**src/rtl/pipe_stage_chain.sv**
```systemverilog
// pipe_stage_chain: STAGES-deep valid/data pipeline with stall propagation toward younger stages and flush-by-kill.
// Optional saturating performance counters are built only when PIPE_PERF_CNT_EN is defined.
module pipe_stage_chain #(
    parameter int WIDTH  = 32,
    parameter int STAGES = 5,
    parameter int CNT_W  = 16
) (
    input  logic                    clk,
    input  logic                    rst,
    input  logic                    in_valid,
    input  logic [WIDTH-1:0]        in_data,
    output logic                    in_ready,
    input  logic [STAGES-1:0]       stall_req,
    input  logic [STAGES-1:0]       flush_req,
    output logic [STAGES-1:0]       stage_valid,
    output logic [STAGES*WIDTH-1:0] stage_data,
    output logic                    out_valid,
    output logic [WIDTH-1:0]        out_data,
    output logic [CNT_W-1:0]        stall_cycles,
    output logic [CNT_W-1:0]        flush_count,
    output logic [CNT_W-1:0]        retired_count
);

    logic [STAGES-1:0] hold;
    logic [STAGES-1:0] kill;

    // Both hold and kill fan out from older stages to every younger one.
    always_comb begin
        hold = '0;
        kill = '0;
        hold[STAGES-1] = stall_req[STAGES-1];
        kill[STAGES-1] = flush_req[STAGES-1];
        for (int i = STAGES - 2; i >= 0; i--) begin
            hold[i] = stall_req[i] | hold[i+1];
            kill[i] = flush_req[i] | kill[i+1];
        end
    end

    genvar gi;
    generate
        for (gi = 0; gi < STAGES; gi++) begin : g_stage
            logic             valid_reg;
            logic [WIDTH-1:0] data_reg;
            logic             src_valid;
            logic [WIDTH-1:0] src_data;
            logic             bubble;

            if (gi == 0) begin : g_head
                assign src_valid = in_valid;
                assign src_data  = in_data;
                assign bubble    = 1'b0;
            end else begin : g_body
                assign src_valid = stage_valid[gi-1];
                assign src_data  = stage_data[(gi-1)*WIDTH +: WIDTH];
                assign bubble    = hold[gi-1];
            end

            // Priority: kill, hold, bubble from a held predecessor, then normal advance.
            always_ff @(posedge clk or posedge rst) begin
                if (rst) begin
                    valid_reg <= 1'b0;
                    data_reg  <= '0;
                end else if (kill[gi]) begin
                    valid_reg <= 1'b0;
                end else if (!hold[gi]) begin
                    if (bubble) begin
                        valid_reg <= 1'b0;
                    end else begin
                        valid_reg <= src_valid;
                        data_reg  <= src_data;
                    end
                end
            end

            assign stage_valid[gi]               = valid_reg;
            assign stage_data[gi*WIDTH +: WIDTH] = data_reg;
        end
    endgenerate

    assign in_ready  = ~hold[0];
    assign out_valid = stage_valid[STAGES-1];
    assign out_data  = stage_data[(STAGES-1)*WIDTH +: WIDTH];

`ifdef PIPE_PERF_CNT_EN
    localparam logic [CNT_W-1:0] CNT_ONE = 1;

    logic             retire;
    logic [CNT_W-1:0] stall_cnt_reg;
    logic [CNT_W-1:0] flush_cnt_reg;
    logic [CNT_W-1:0] retire_cnt_reg;

    assign retire = stage_valid[STAGES-1] & ~kill[STAGES-1] & ~hold[STAGES-1];

    always_ff @(posedge clk or posedge rst) begin
        if (rst) begin
            stall_cnt_reg  <= '0;
            flush_cnt_reg  <= '0;
            retire_cnt_reg <= '0;
        end else begin
            if (hold[0] && (stall_cnt_reg != '1))
                stall_cnt_reg <= stall_cnt_reg + CNT_ONE;
            if ((|flush_req) && (flush_cnt_reg != '1))
                flush_cnt_reg <= flush_cnt_reg + CNT_ONE;
            if (retire && (retire_cnt_reg != '1))
                retire_cnt_reg <= retire_cnt_reg + CNT_ONE;
        end
    end

    assign stall_cycles  = stall_cnt_reg;
    assign flush_count   = flush_cnt_reg;
    assign retired_count = retire_cnt_reg;
`else
    assign stall_cycles  = '0;
    assign flush_count   = '0;
    assign retired_count = '0;
`endif

endmodule

```
**config.mk**
```make
export PLATFORM = asap7
export DESIGN_NAME = pipe_stage_chain
export DESIGN_NICKNAME = d
export VERILOG_FILES = /design/src/rtl/pipe_stage_chain.sv
export SDC_FILE = /design/constraint.sdc
export NUM_CORES = 1
export LEC_CHECK = 0
export BUFFER_PORTS_ARGS = -buffer_cell BUFx2_ASAP7_75t_R
export CORE_AREA = 2.5 2.5 20.8 21
export CORNER = BC
export CTS_CLUSTER_DIAMETER = 15
export DETAILED_ROUTE_END_ITERATION = 16
export DIE_AREA = 0 0 23.3 23.5
export PLACE_DENSITY_LB_ADDON = 0.12
export REMOVE_ABC_BUFFERS = 1
export SYNTH_ARGS = -nofsm -noshare
export SYNTH_HDL_FRONTEND = slang
export SYNTH_SLANG_ARGS = --single-unit
```
**constraint.sdc**
```tcl
# times in ps, capacitances in fF
create_clock -name clk -period 400 [get_ports clk]
set_input_delay 0 -clock clk [delete_from_list [all_inputs] [get_ports clk]]
set_output_delay 0 -clock clk [all_outputs]
set_load 2 [all_outputs]
```
# Word-level counts from Yosys, hierarchy flattened
# Index checks and enable logic that the tools add are counted.
# op_classes
eq_ne,5
n_mux,14
bitwise,18
n_reduce_logical,5
# op_table
operator,count
two-way mux 1 bit,14
AND reduction 3 bit,4
NOT 1 bit,10
!= test 2 bit (second input constant),4
OR 1 bit,8
!= test 2 x 1 -> 1 bit (second input constant),1
AND reduction 2 bit,1
# totals
reg_bits,165
in_bits,45
out_inout_bits,247

# Longest topological paths before layout
# Gate-level depths: netlist of the first run.
# logic_depth
ltp_word,7
depth_mapped,7
depth_no_buf,3

# Worst setup path after synthesis of the first run
# No wires, ideal clock.
# synth_path
kind,input to register
start,input stall_req[4]
end,register g_stage[0].data_reg[10]
setup_ps,14.6
arrival_ps,116.6
required_ps,385.4
setup_slack_ps,268.8
cell_stages,7
cell_sequence,BUFx4f -> OR5x1 -> BUFx6f -> BUFx12f -> BUFx12f -> OAI21x1 -> OA21x2
# synth_via
elab_chain_len,6
# synth_lines
item,line,text
"start, declared",13,"input logic [STAGES-1:0] stall_req,"
OR 1 bit (4 in a row),34,hold[i] = stall_req[i] | hold[i+1];
NOT 1 bit (no source line),-,
AND reduction 2 bit (no source line),-,
"end signal, assigned",70,data_reg <= src_data;
"end, declared",43,logic [WIDTH-1:0] data_reg;
# Every way passes these cells.
# A chain may end at the register's enable or synchronous reset.

# Worst setup path in the final report of the first run
# layout_path
start,input stall_req[3]
end,output in_ready
# layout_via
elab_chain_len,5
# layout_lines
item,line,text
OR 1 bit (4 in a row),34,
NOT 1 bit (no source line),-,
"end, declared",12,"output logic in_ready,"
# Every way passes these cells.

==> metrics.cfg, run 1 <==
[setup_path]
r2r_start = g_stage[3].valid_reg$_DFFE_PP0P_
r2r_slack_ps = 270
crit_fanout = 33
r2r_cells = 5
critPathLaunch = stall_req[3]
cp-end-kind = output pin
worstPathRequired_ps = 400
worst_r2r_endpoint = out_valid$_DFFE_PP0P_
crit_path_end = in_ready
start_kind = primary input
crit_type = primary input to output pin
cp.arrival_ps = 193

[floorplan]
die_w_um = 23.3
ios = 292
start_util_pct = 34.9
core_um2 = 330
dieArea_um2 = 548
num_rows = 67
fp.dieH_um = 23.5

[global_route]
grt_use_total_pct = 7.57
overflow = 0
grt_max_degree = 63
grt_pass1_vias = 8191
grt_pass1_wl_um = 5080

[routing]
vias = 8803
totalWireLength_um = 3450
dr.pass1.iters = 3
drt_iter0_drc = 96
vias_per_cell = 5.86
drc = 0
wire_per_inst_um = 2.30
ant_nets = 0

[clock_tree]
cts_resized = 0
cts_buffer_depth = 2
numCtsBuffers = 17
cts_max_level = 4
clock_tree.root_cell = BUFx4
path_clk_slew_ps = 13
cts_tree = built
numClockSinks = 165
insertion_delay_ps = 63

[outcome]
status = complete, no violations

[pwr]
powerDensity_nw_per_um2 = 11200
ir_worst_vdd_mv = 3.61
p_leak_nw = 81.4

[timing]
tns_ps = 0
tightestPinTransition_ps = 214
fmax_mhz = 5180
rsz0062_at_grt = false
min_period_ps = 193
relSlewSlack_pct = 33.0
final-hold-violation-count = 0
holdWs_ps = 0.664
finalSetupViolCount = 0
slew_viol_final = 0
fin_crit_sh_pct = 48.2
clock_skew_ps = 3.90

[synthesis]
ys_ff_latch = 165
synthArstFlopShare_pct = 100
yosysMostFrequentCell = INVx1
synthTopCellsByArea = DFFASRHQNx1, OA21x2, BUFx2
yosys_warnings = 1
yosysSeqAreaShare_pct = 54.3
avgSynthCellArea_um2 = 0.141
netlist_top_cells_count = INVx1, DFFASRHQNx1, OA21x2, BUFx2, OR3x1
synth_flop_cell = DFFASRHQNx1
synthesis.area_um2 = 115
synth_top_area_share_pct = 54.3
syn_inst = 815
yosysTopAreaCell = DFFASRHQNx1
synth_cell_types = 23

[cells_and_area]
seq_area_um2 = 62.5
diodes = 0
finalNetCount = 1401
n_fill_cell = 1796
multi_input_comb_area_um2 = 34.3
largest_register_ffs = 128
area_delta_synth_final_pct = 35.0
drive_gt1_share_pct = 49.5

[place]
gp_congestion = 0.547
portBuffers = 243
dp.final_hpwl_um = 2520

[min_path]
hp-class = primary input to async pin

[run]
maxCapViolCount = 0

-- cell type report --
type	instances	area share [%]
sequential	165	40.3
multi-input combinational	347	22.1
timing repair buffer	444	21.0
tie	213	6.00
inverter	168	4.75
clock buffer	23	2.96
tap	134	2.51
clock inverter	9	0.497
-- worst max-delay path: stages --
cell and delay, ps:
BUFx2 11, BUFx2 21, OR5x2 65, BUFx3 46
INVx1 16, BUFx2 19
-- what timing repair did --
item	4_1_cts	5_1_grt
hold buffers	189	0
setup buffers	0	0
endpoints found under the setup margin	0	0
endpoints found under the hold margin	106	0
-- stage by stage --
step / total power (W) / setup slack [ps] / instances / utilization [%] / cell area [um^2]
after floorplan: 0.000961 / 74.3 / 893 / - / 113
after global placement: 0.00114 / 164 / 1282 / 41.3 / 136
after detailed placement: 0.00114 / 162 / 1282 / 41.3 / 136
after CTS: 0.00176 / 208 / 1503 / 47.1 / 155
after global routing: 0.00181 / 200 / 1503 / 47.1 / 155
final: 0.00175 / 207 / 1503 / 47.1 / 155
-- where the power goes --
group | internal (W) | total, W | switching, W
clock network | 0.000333 | 0.000586 | 0.000253
logic | 0.000236 | 0.000501 | 0.000265
registers | 0.000619 | 0.000658 | 0.0000389
-- kinds of logic (layout without fill, tap and decap cells) --
group | after synthesis | count (layout) | share of synthesized area (%)
compound gates | 197 | 197 | 18.0
buf+inv | 301 | 644 | 15.9
flops | 165 | 165 | 54.3
other cells | 2 | 213 | 0.0760
simple gates | 150 | 150 | 11.7
-- how the worst min path moves through the flow --
stage,from,end,slack [ps]
after floorplan,flush_req[4],out_valid$_DFFE_PP0P_,-6
after global placement,flush_req[4],out_valid$_DFFE_PP0P_,16
after detailed placement,in_data[2],g_stage[0].data_reg[2]$_DFFE_PP0P_,16
after CTS,flush_req[2],g_stage[2].valid_reg$_DFFE_PP0P_,0.2
after global routing,rst,g_stage[0].data_reg[14]$_DFFE_PP0P_,0.7
final,rst,g_stage[0].data_reg[14]$_DFFE_PP0P_,0.7
-- metal layers --
metal  up-vias  GRT usage [%]  wire [um]
M2        4792           14.6       1200
M3         523           14.9       1610
M4         185           4.40        419
M1        3301              -          -
M7           -              0          0
M5           2           3.35        230
M6           0              0          0
-- layout by cell type (no fill, tap or decap) --
cell         Yosys  routed
OR5x2            0       1
NOR2x1           4       4
TIELOx1          1      48
INVx3            0       6
NOR2x2           1       1
OA22x2           1       1
OR2x6            1       1
OA21x2         160     160
NAND2x1         36      36
OR2x2           35      35
AOI21x1          3       3
BUFx4            0       1
INVx5            0       4
NOR3x2           0       1
OA211x2          1       1
OR5x1            3       2
OAI21x1         32      32
DFFASRHQNx1    165     165
BUFx10           0      16
BUFx3           18      11
OR4x1            2       2
BUFx12           0       3
BUFx2          105     432
OR3x1           67      67
INVx1          168     167
TIEHIx1          1     165
BUFx8            0       3
BUFx6f           5       1
Power figures use the tool's default switching activity.
==> inputs of run 2 (changes only) <==
- clock period: 400 -> 170 ps (I/O delays scaled with it)
==> run 2 against run 1 <==
Effect of this change: first-iteration DRC count up 22%; via count up 0.78%; register-to-register slack worse by 210 ps; worst hold slack better by 3.9 ps; clock power up 130%; wire length up 0.78%; critical endpoint unchanged; cell area up 1.5%; power up 130%; sequential power up 140%; clock skew up 0.20 ps; sequential share of layout area down 0.60 points.
==> metrics.cfg, run 2 (same netlist as run 1, synthesis figures left out) <==
[global_route]
overflow = 0  ; unchanged
grt_pass1_vias = 8268  ; +0.94%
grt_pass1_wl_um = 5090  ; +0.18%
grt_max_degree = 35  ; -44%
grt_use_total_pct = 7.61  ; +0.039 points

[pwr]
p_int_w = 0.00278  ; +130%
total_power_w = 0.00408  ; +130%
p_leak_nw = 84.3  ; +3.6%
p_sw_w = 0.00131  ; +140%
powerDensity_nw_per_um2 = 25900  ; +130%
power.share.switching_pct = 32.0  ; +0.15 points
clkPwrFrac_pct = 33.0  ; -0.6 points
ir_worst_vdd_mv = 10.7  ; +200%
p_comb_share_pct = 29.0  ; +0.3 points
seq_power_share_pct = 37.9  ; +0.2 points

[routing]
drt_iter0_drc = 117  ; +22%
wl_m2_um = 1210  ; +1.3%
drc = 0  ; unchanged
ant_nets = 0  ; unchanged
m3_wirelength_um = 1630  ; +1.2%
vias = 8872  ; +0.78%
totalWireLength_um = 3480  ; +0.78%
dr_wl_m4_um = 430  ; +2.6%
wire_per_inst_um = 2.28  ; -0.74%
dr.pass1.iters = 4  ; +1
vias_per_cell = 5.81  ; -0.74%

[place]
post-place-ws_ps = 16.8  ; -145 ps
portBuffers = 243  ; unchanged
gp_congestion = 0.547  ; about the same
dp.final_hpwl_um = 2650  ; +5.3%

[setup_path]
cp_cell_sequence = BUFx2 -> BUFx2 -> OR5x2 -> BUFx3 -> INVx1 -> BUFx2
crit_fanout = 13  ; -61%
cp.arrival_ps = 144  ; -49 ps
cp-end-kind = output pin
start_kind = primary input
crit_path_end = in_ready
critPathLaunch = stall_req[2]
worstPathRequired_ps = 170  ; -230 ps
max_stage_delay_ps = 55  ; -10 ps
r2r_cells = 4  ; -1
worst_r2r_endpoint = g_stage[1].data_reg[30]$_DFFE_PP0P_
crit_top_cell = BUFx2
cp_slowest_cell = OR5x2
crit_type = primary input to output pin
r2r_start = g_stage[0].data_reg[30]$_DFFE_PP0P_
r2r_slack_ps = 57  ; -213 ps

[timing]
min_period_ps = 144
fin_ws_ps = 26.1  ; -181 ps
tightestPinTransition_ps = 72.0  ; -142 ps
slew_viol_final = 0  ; unchanged
rsz0062_at_grt = false
finalSetupViolCount = 0  ; unchanged
relSlewSlack_pct = 77.5  ; +45 points
final-hold-violation-count = 0  ; unchanged
holdWs_ps = 4.60  ; +3.94 ps
fin_crit_sh_pct = 84.7
clock_skew_ps = 4.10  ; +0.204 ps
fmax_mhz = 6950

[cells_and_area]
diodes = 0  ; unchanged
final_cell_mix = BUFx2, INVx1, DFFASRHQNx1, TIEHIx1, OA21x2
final_common_cell = BUFx2
area_delta_synth_final_pct = 37.1
finalNetCount = 1424  ; +1.6%
largest_register_ffs = 128  ; unchanged
drive_gt1_share_pct = 50.4  ; +0.83 points

[outcome]
status = complete, no violations

[floorplan]
start_util_pct = 34.9  ; unchanged
fp.dieH_um = 23.5  ; unchanged
dieArea_um2 = 548  ; unchanged
core_um2 = 330  ; unchanged
die_w_um = 23.3  ; unchanged
num_rows = 67  ; unchanged
ios = 292  ; unchanged

[min_path]
hp-class = primary input to flip-flop

[clock_tree]
cts_max_level = 4  ; unchanged
clock_tree.root_cell = BUFx4
cts_tree = built
path_clk_slew_ps = 13  ; about the same
numClockSinks = 165  ; unchanged
numCtsBuffers = 17  ; unchanged
cts_resized = 0  ; unchanged
insertion_delay_ps = 64  ; about the same
cts_buffer_depth = 2  ; unchanged

[run]
maxCapViolCount = 0  ; unchanged

## run 2: worst min path at each step
stage / startpoint / end / slack, ps / cells after the start
floorplan: flush_req[4] / out_valid$_DFFE_PP0P_ / -6 / 1
global placement: rst / out_data[13]$_DFFE_PP0P_ / 14 / 2
detailed placement: rst / out_data[13]$_DFFE_PP0P_ / 14 / 2
CTS: stall_req[1] / g_stage[2].data_reg[23]$_DFFE_PP0P_ / 0.02 / 5
global route: stall_req[1] / g_stage[2].data_reg[23]$_DFFE_PP0P_ / 1 / 5
finish: stall_req[1] / g_stage[2].data_reg[23]$_DFFE_PP0P_ / 5 / 5
## run 2: worst max-delay path: cells and delay by family
kind,cells,cell delay [ps]
and+or+nand+nor,1,55
buffers and inverters,5,84
## run 2: per-stage QoR
| step | area (um^2) | std cells | TNS [ps] | util, % |
|---|---|---|---|---|
| 2_1_floorplan | 113 | 893 | -34493 | - |
| 3_3_place_gp | 138 | 1299 | 0 | 41.9 |
| 3_5_place_dp | 138 | 1299 | 0 | 41.9 |
| 4_1_cts | 158 | 1525 | 0 | 47.8 |
| 5_1_grt | 158 | 1526 | 0 | 47.8 |
| 6_report | 158 | 1526 | 0 | 47.8 |
## run 2: layout make-up
class | count | area [um^2]
multi-input combinational | 347 | 34.3
fill | 1806 | 172
sequential | 165 | 62.5
clock buffer | 23 | 4.48
clock inverter | 9 | 0.787
timing repair buffer | 467 | 35.1
inverter | 168 | 7.38
tap | 134 | 3.91
tie | 213 | 9.32
## run 2: layer usage
metal	GRT usage [%]	part of all wire, %	vias to the layer above
M7	0	0	-
M6	0	0	0
M5	3.04	6.1	0
M4	4.55	12	184
M3	15.2	47	493
M2	14.5	35	4847
M1	-	-	3348
## run 2: power by group through the flow
stage | clock network [W] | registers (W) | logic (W)
final | 0.00135 | 0.00155 | 0.00119
after detailed placement | 0 | 0.00158 | 0.00112
after floorplan | 0 | 0.00159 | 0.000676
after global routing | 0.00142 | 0.00156 | 0.00126
after global placement | 0 | 0.00158 | 0.00111
after CTS | 0.00137 | 0.00155 | 0.00121
## run 2: repair_timing
action,CTS,global route
hold buffers,194,1
setup buffers,0,0
hold endpoints to repair,212,1
==> inputs of run 3 (changes only) <==
- clock period: 170 -> 120 ps (I/O delays scaled with it)
==> run 3 against run 2 <==
Effect of this change: largest cell class is now buffers; combinational power rose by 130%; largest power group is now combinational cells; clock-buffer cell count up 5; cell count up 16%; critical path type is now flip-flop to output pin; global-route usage rose by 0.53 points; non-clock buffer count grew 248; critical path depth fell by 4; die area stayed put; first-iteration DRC count rose by 11%; flip-flop and latch count did not move; worst hold slack got worse by 1.0 ps; the flow now finishes with violations (setup timing).
==> metrics.cfg, run 3 (same netlist as run 1, synthesis figures left out) <==
[setup_path]
cp-end-kind = output pin
cp_slowest_cell = DFFASRHQNx1
crit_type = flip-flop to output pin
max_stage_delay_ps = 47  ; -8 ps
cp.arrival_ps = 138  ; -6 ps
worstPathRequired_ps = 120  ; -50 ps
start_kind = flip-flop
cp_cell_sequence = INVx1 -> BUFx3
crit_fanout = 2  ; -11

[timing]
fin_ws_ps = -18.3  ; -44.4 ps
tightestPinTransition_ps = 69.2  ; -2.79 ps
fin_crit_sh_pct = 115
slew_viol_final = 0  ; unchanged
min_period_ps = 138
relSlewSlack_pct = 78.4  ; +0.87 points
final-hold-violation-count = 0  ; unchanged
holdWs_ps = 3.60  ; -1.00 ps
fmax_mhz = 7230
clock_skew_ps = 4.16  ; +0.0605 ps
finalSetupViolCount = 202  ; +202
rsz0062_at_grt = true

[routing]
drt_iter0_drc = 130  ; +11%
vias_per_cell = 5.68  ; -2.3%
totalWireLength_um = 3750  ; +7.7%
wire_per_inst_um = 2.11  ; -7.4%
vias = 10079  ; +14%
dr.pass1.iters = 4  ; unchanged
dr_wl_m4_um = 433  ; +0.70%
m3_wirelength_um = 1830  ; +12%
ant_nets = 0  ; unchanged
drc = 0  ; unchanged
wl_m2_um = 1270  ; +5.2%

[pwr]
powerDensity_nw_per_um2 = 36800  ; +42%
p_leak_nw = 118  ; +40%
ir_worst_vdd_mv = 10.8  ; +0.78%

[cells_and_area]
largest_register_ffs = 128  ; unchanged
drive_gt1_share_pct = 61.6  ; +11 points
area_delta_synth_final_pct = 63.9
post-route-cell-area_um2 = 189  ; +20%
finalNetCount = 1672  ; +17%
final_cell_mix = BUFx3, BUFx2, DFFASRHQNx1, TIEHIx1, OA21x2
fin_cells = 1774  ; +16%
final_common_cell = BUFx3
n_fill_cell = 1869  ; +3.5%
diodes = 0  ; unchanged

[floorplan]
fp.dieH_um = 23.5  ; unchanged
core_um2 = 330  ; unchanged
num_rows = 67  ; unchanged
dieArea_um2 = 548  ; unchanged
ios = 292  ; unchanged
start_util_pct = 34.9  ; unchanged
die_w_um = 23.3  ; unchanged

[global_route]
grt_pass1_wl_um = 5450  ; +7.1%
grt_use_total_pct = 8.14  ; +0.53 points
grt_max_degree = 47  ; +34%
grt_pass1_vias = 9374  ; +13%
overflow = 0  ; unchanged

[place]
post-place-ws_ps = -30.2  ; -47.0 ps
portBuffers = 243  ; unchanged
placed_cells = 1307  ; +0.62%
dp.final_hpwl_um = 2670  ; +0.97%
postPlaceCellArea_um2 = 140  ; +1.5%
gp_congestion = 0.554  ; +1.2%

[outcome]
status = finished with violations
violations = setup timing

[clock_tree]
path_clk_slew_ps = 13  ; about the same
insertion_delay_ps = 64  ; about the same
cts_tree = built
cts_max_level = 4  ; unchanged
numClockSinks = 165  ; unchanged
cts_buffer_depth = 2  ; unchanged
numCtsBuffers = 17  ; unchanged
clock_tree.root_cell = BUFx4

[min_path]
hp-class = primary input to flip-flop

[run]
maxCapViolCount = 0  ; unchanged

==> run 3: cell types whose count changed in the layout (fill, tap and decap cells not counted), moves of 3 or more <==
cell    delta
BUFx8      -4
BUFx12     +5
INVx2     +62
BUFx24     +3
BUFx2    -194
INVx5      -3
BUFx3    +373
INVx1     -62
BUFx6f    +69
==> run 3: worst paths after layout <==
kind                                                  endpoint  slack, ps  cells after the start                           startpoint
setup reg to reg           g_stage[2].data_reg[17]$_DFFE_PP0P_         -3                      5  g_stage[1].data_reg[17]$_DFFE_PP0P_
hold reg to reg                       out_data[13]$_DFFE_PP0P_         48                      2  g_stage[3].data_reg[13]$_DFFE_PP0P_
min in group asynchronous  g_stage[0].data_reg[28]$_DFFE_PP0P_          8                      7                                  rst
hold / removal                g_stage[1].valid_reg$_DFFE_PP0P_          4                      6                         stall_req[4]
max in group asynchronous  g_stage[2].data_reg[22]$_DFFE_PP0P_         34                      8                                  rst
setup / recovery                                 stage_data[4]        -18                      2   g_stage[0].data_reg[4]$_DFFE_PP0P_
==> run 3: metal layers <==
metal  part of all wire, %  GRT usage [%]  vias up
M6                    0.19          0.146        0
M1                       -              -     3844
M3                      49           16.7      567
M4                      12           4.57      182
M7                       0              0        -
M2                      34           15.3     5480
M5                     5.5           3.20        6
==> run 3: metrics by stage <==
stage                     setup TNS, ps  util [%]  total power (W)
after floorplan                  -49678         -          0.00320
after global placement            -2787      42.5          0.00383
after detailed placement          -2988      42.5          0.00384
after CTS                         -3076      54.6          0.00668
after global routing              -3885      57.1          0.00718
final                             -2272      57.1          0.00694
==> run 3: critical path, delay by kind of cell, from the launching register on <==
family	cells	cell delay, ps
buffers and inverters	2	28
flip-flops	1	46
==> run 3: power by group <==
group	internal [W]	total [W]	leakage [nW]	switching, W
sequential	0.00206	0.00221	19.1	0.000147
combinational	0.00162	0.00271	94.0	0.00109
clock	0.00122	0.00202	5.15	0.000802
==> run 3: timing repair <==
item | 4_1_cts | 5_1_grt
endpoints found under the hold margin | 216 | 0
hold buffers | 196 | 0
setup endpoints to repair | 199 | 199
gates resized for setup | 262 | 64
pin swaps | 1 | 1
setup buffers | 172 | 69
==> run 3: layout make-up <==
class                      instances  area [um^2]  area share [%]
timing repair buffer             715         64.7            34.3
sequential                       165         62.5            33.2
multi-input combinational        347         34.3            18.2
tie                              213         9.32            4.94
inverter                         168         8.28            4.39
clock buffer                      28         5.23            2.77
tap                              134         3.91            2.07
clock inverter                     4        0.335           0.178
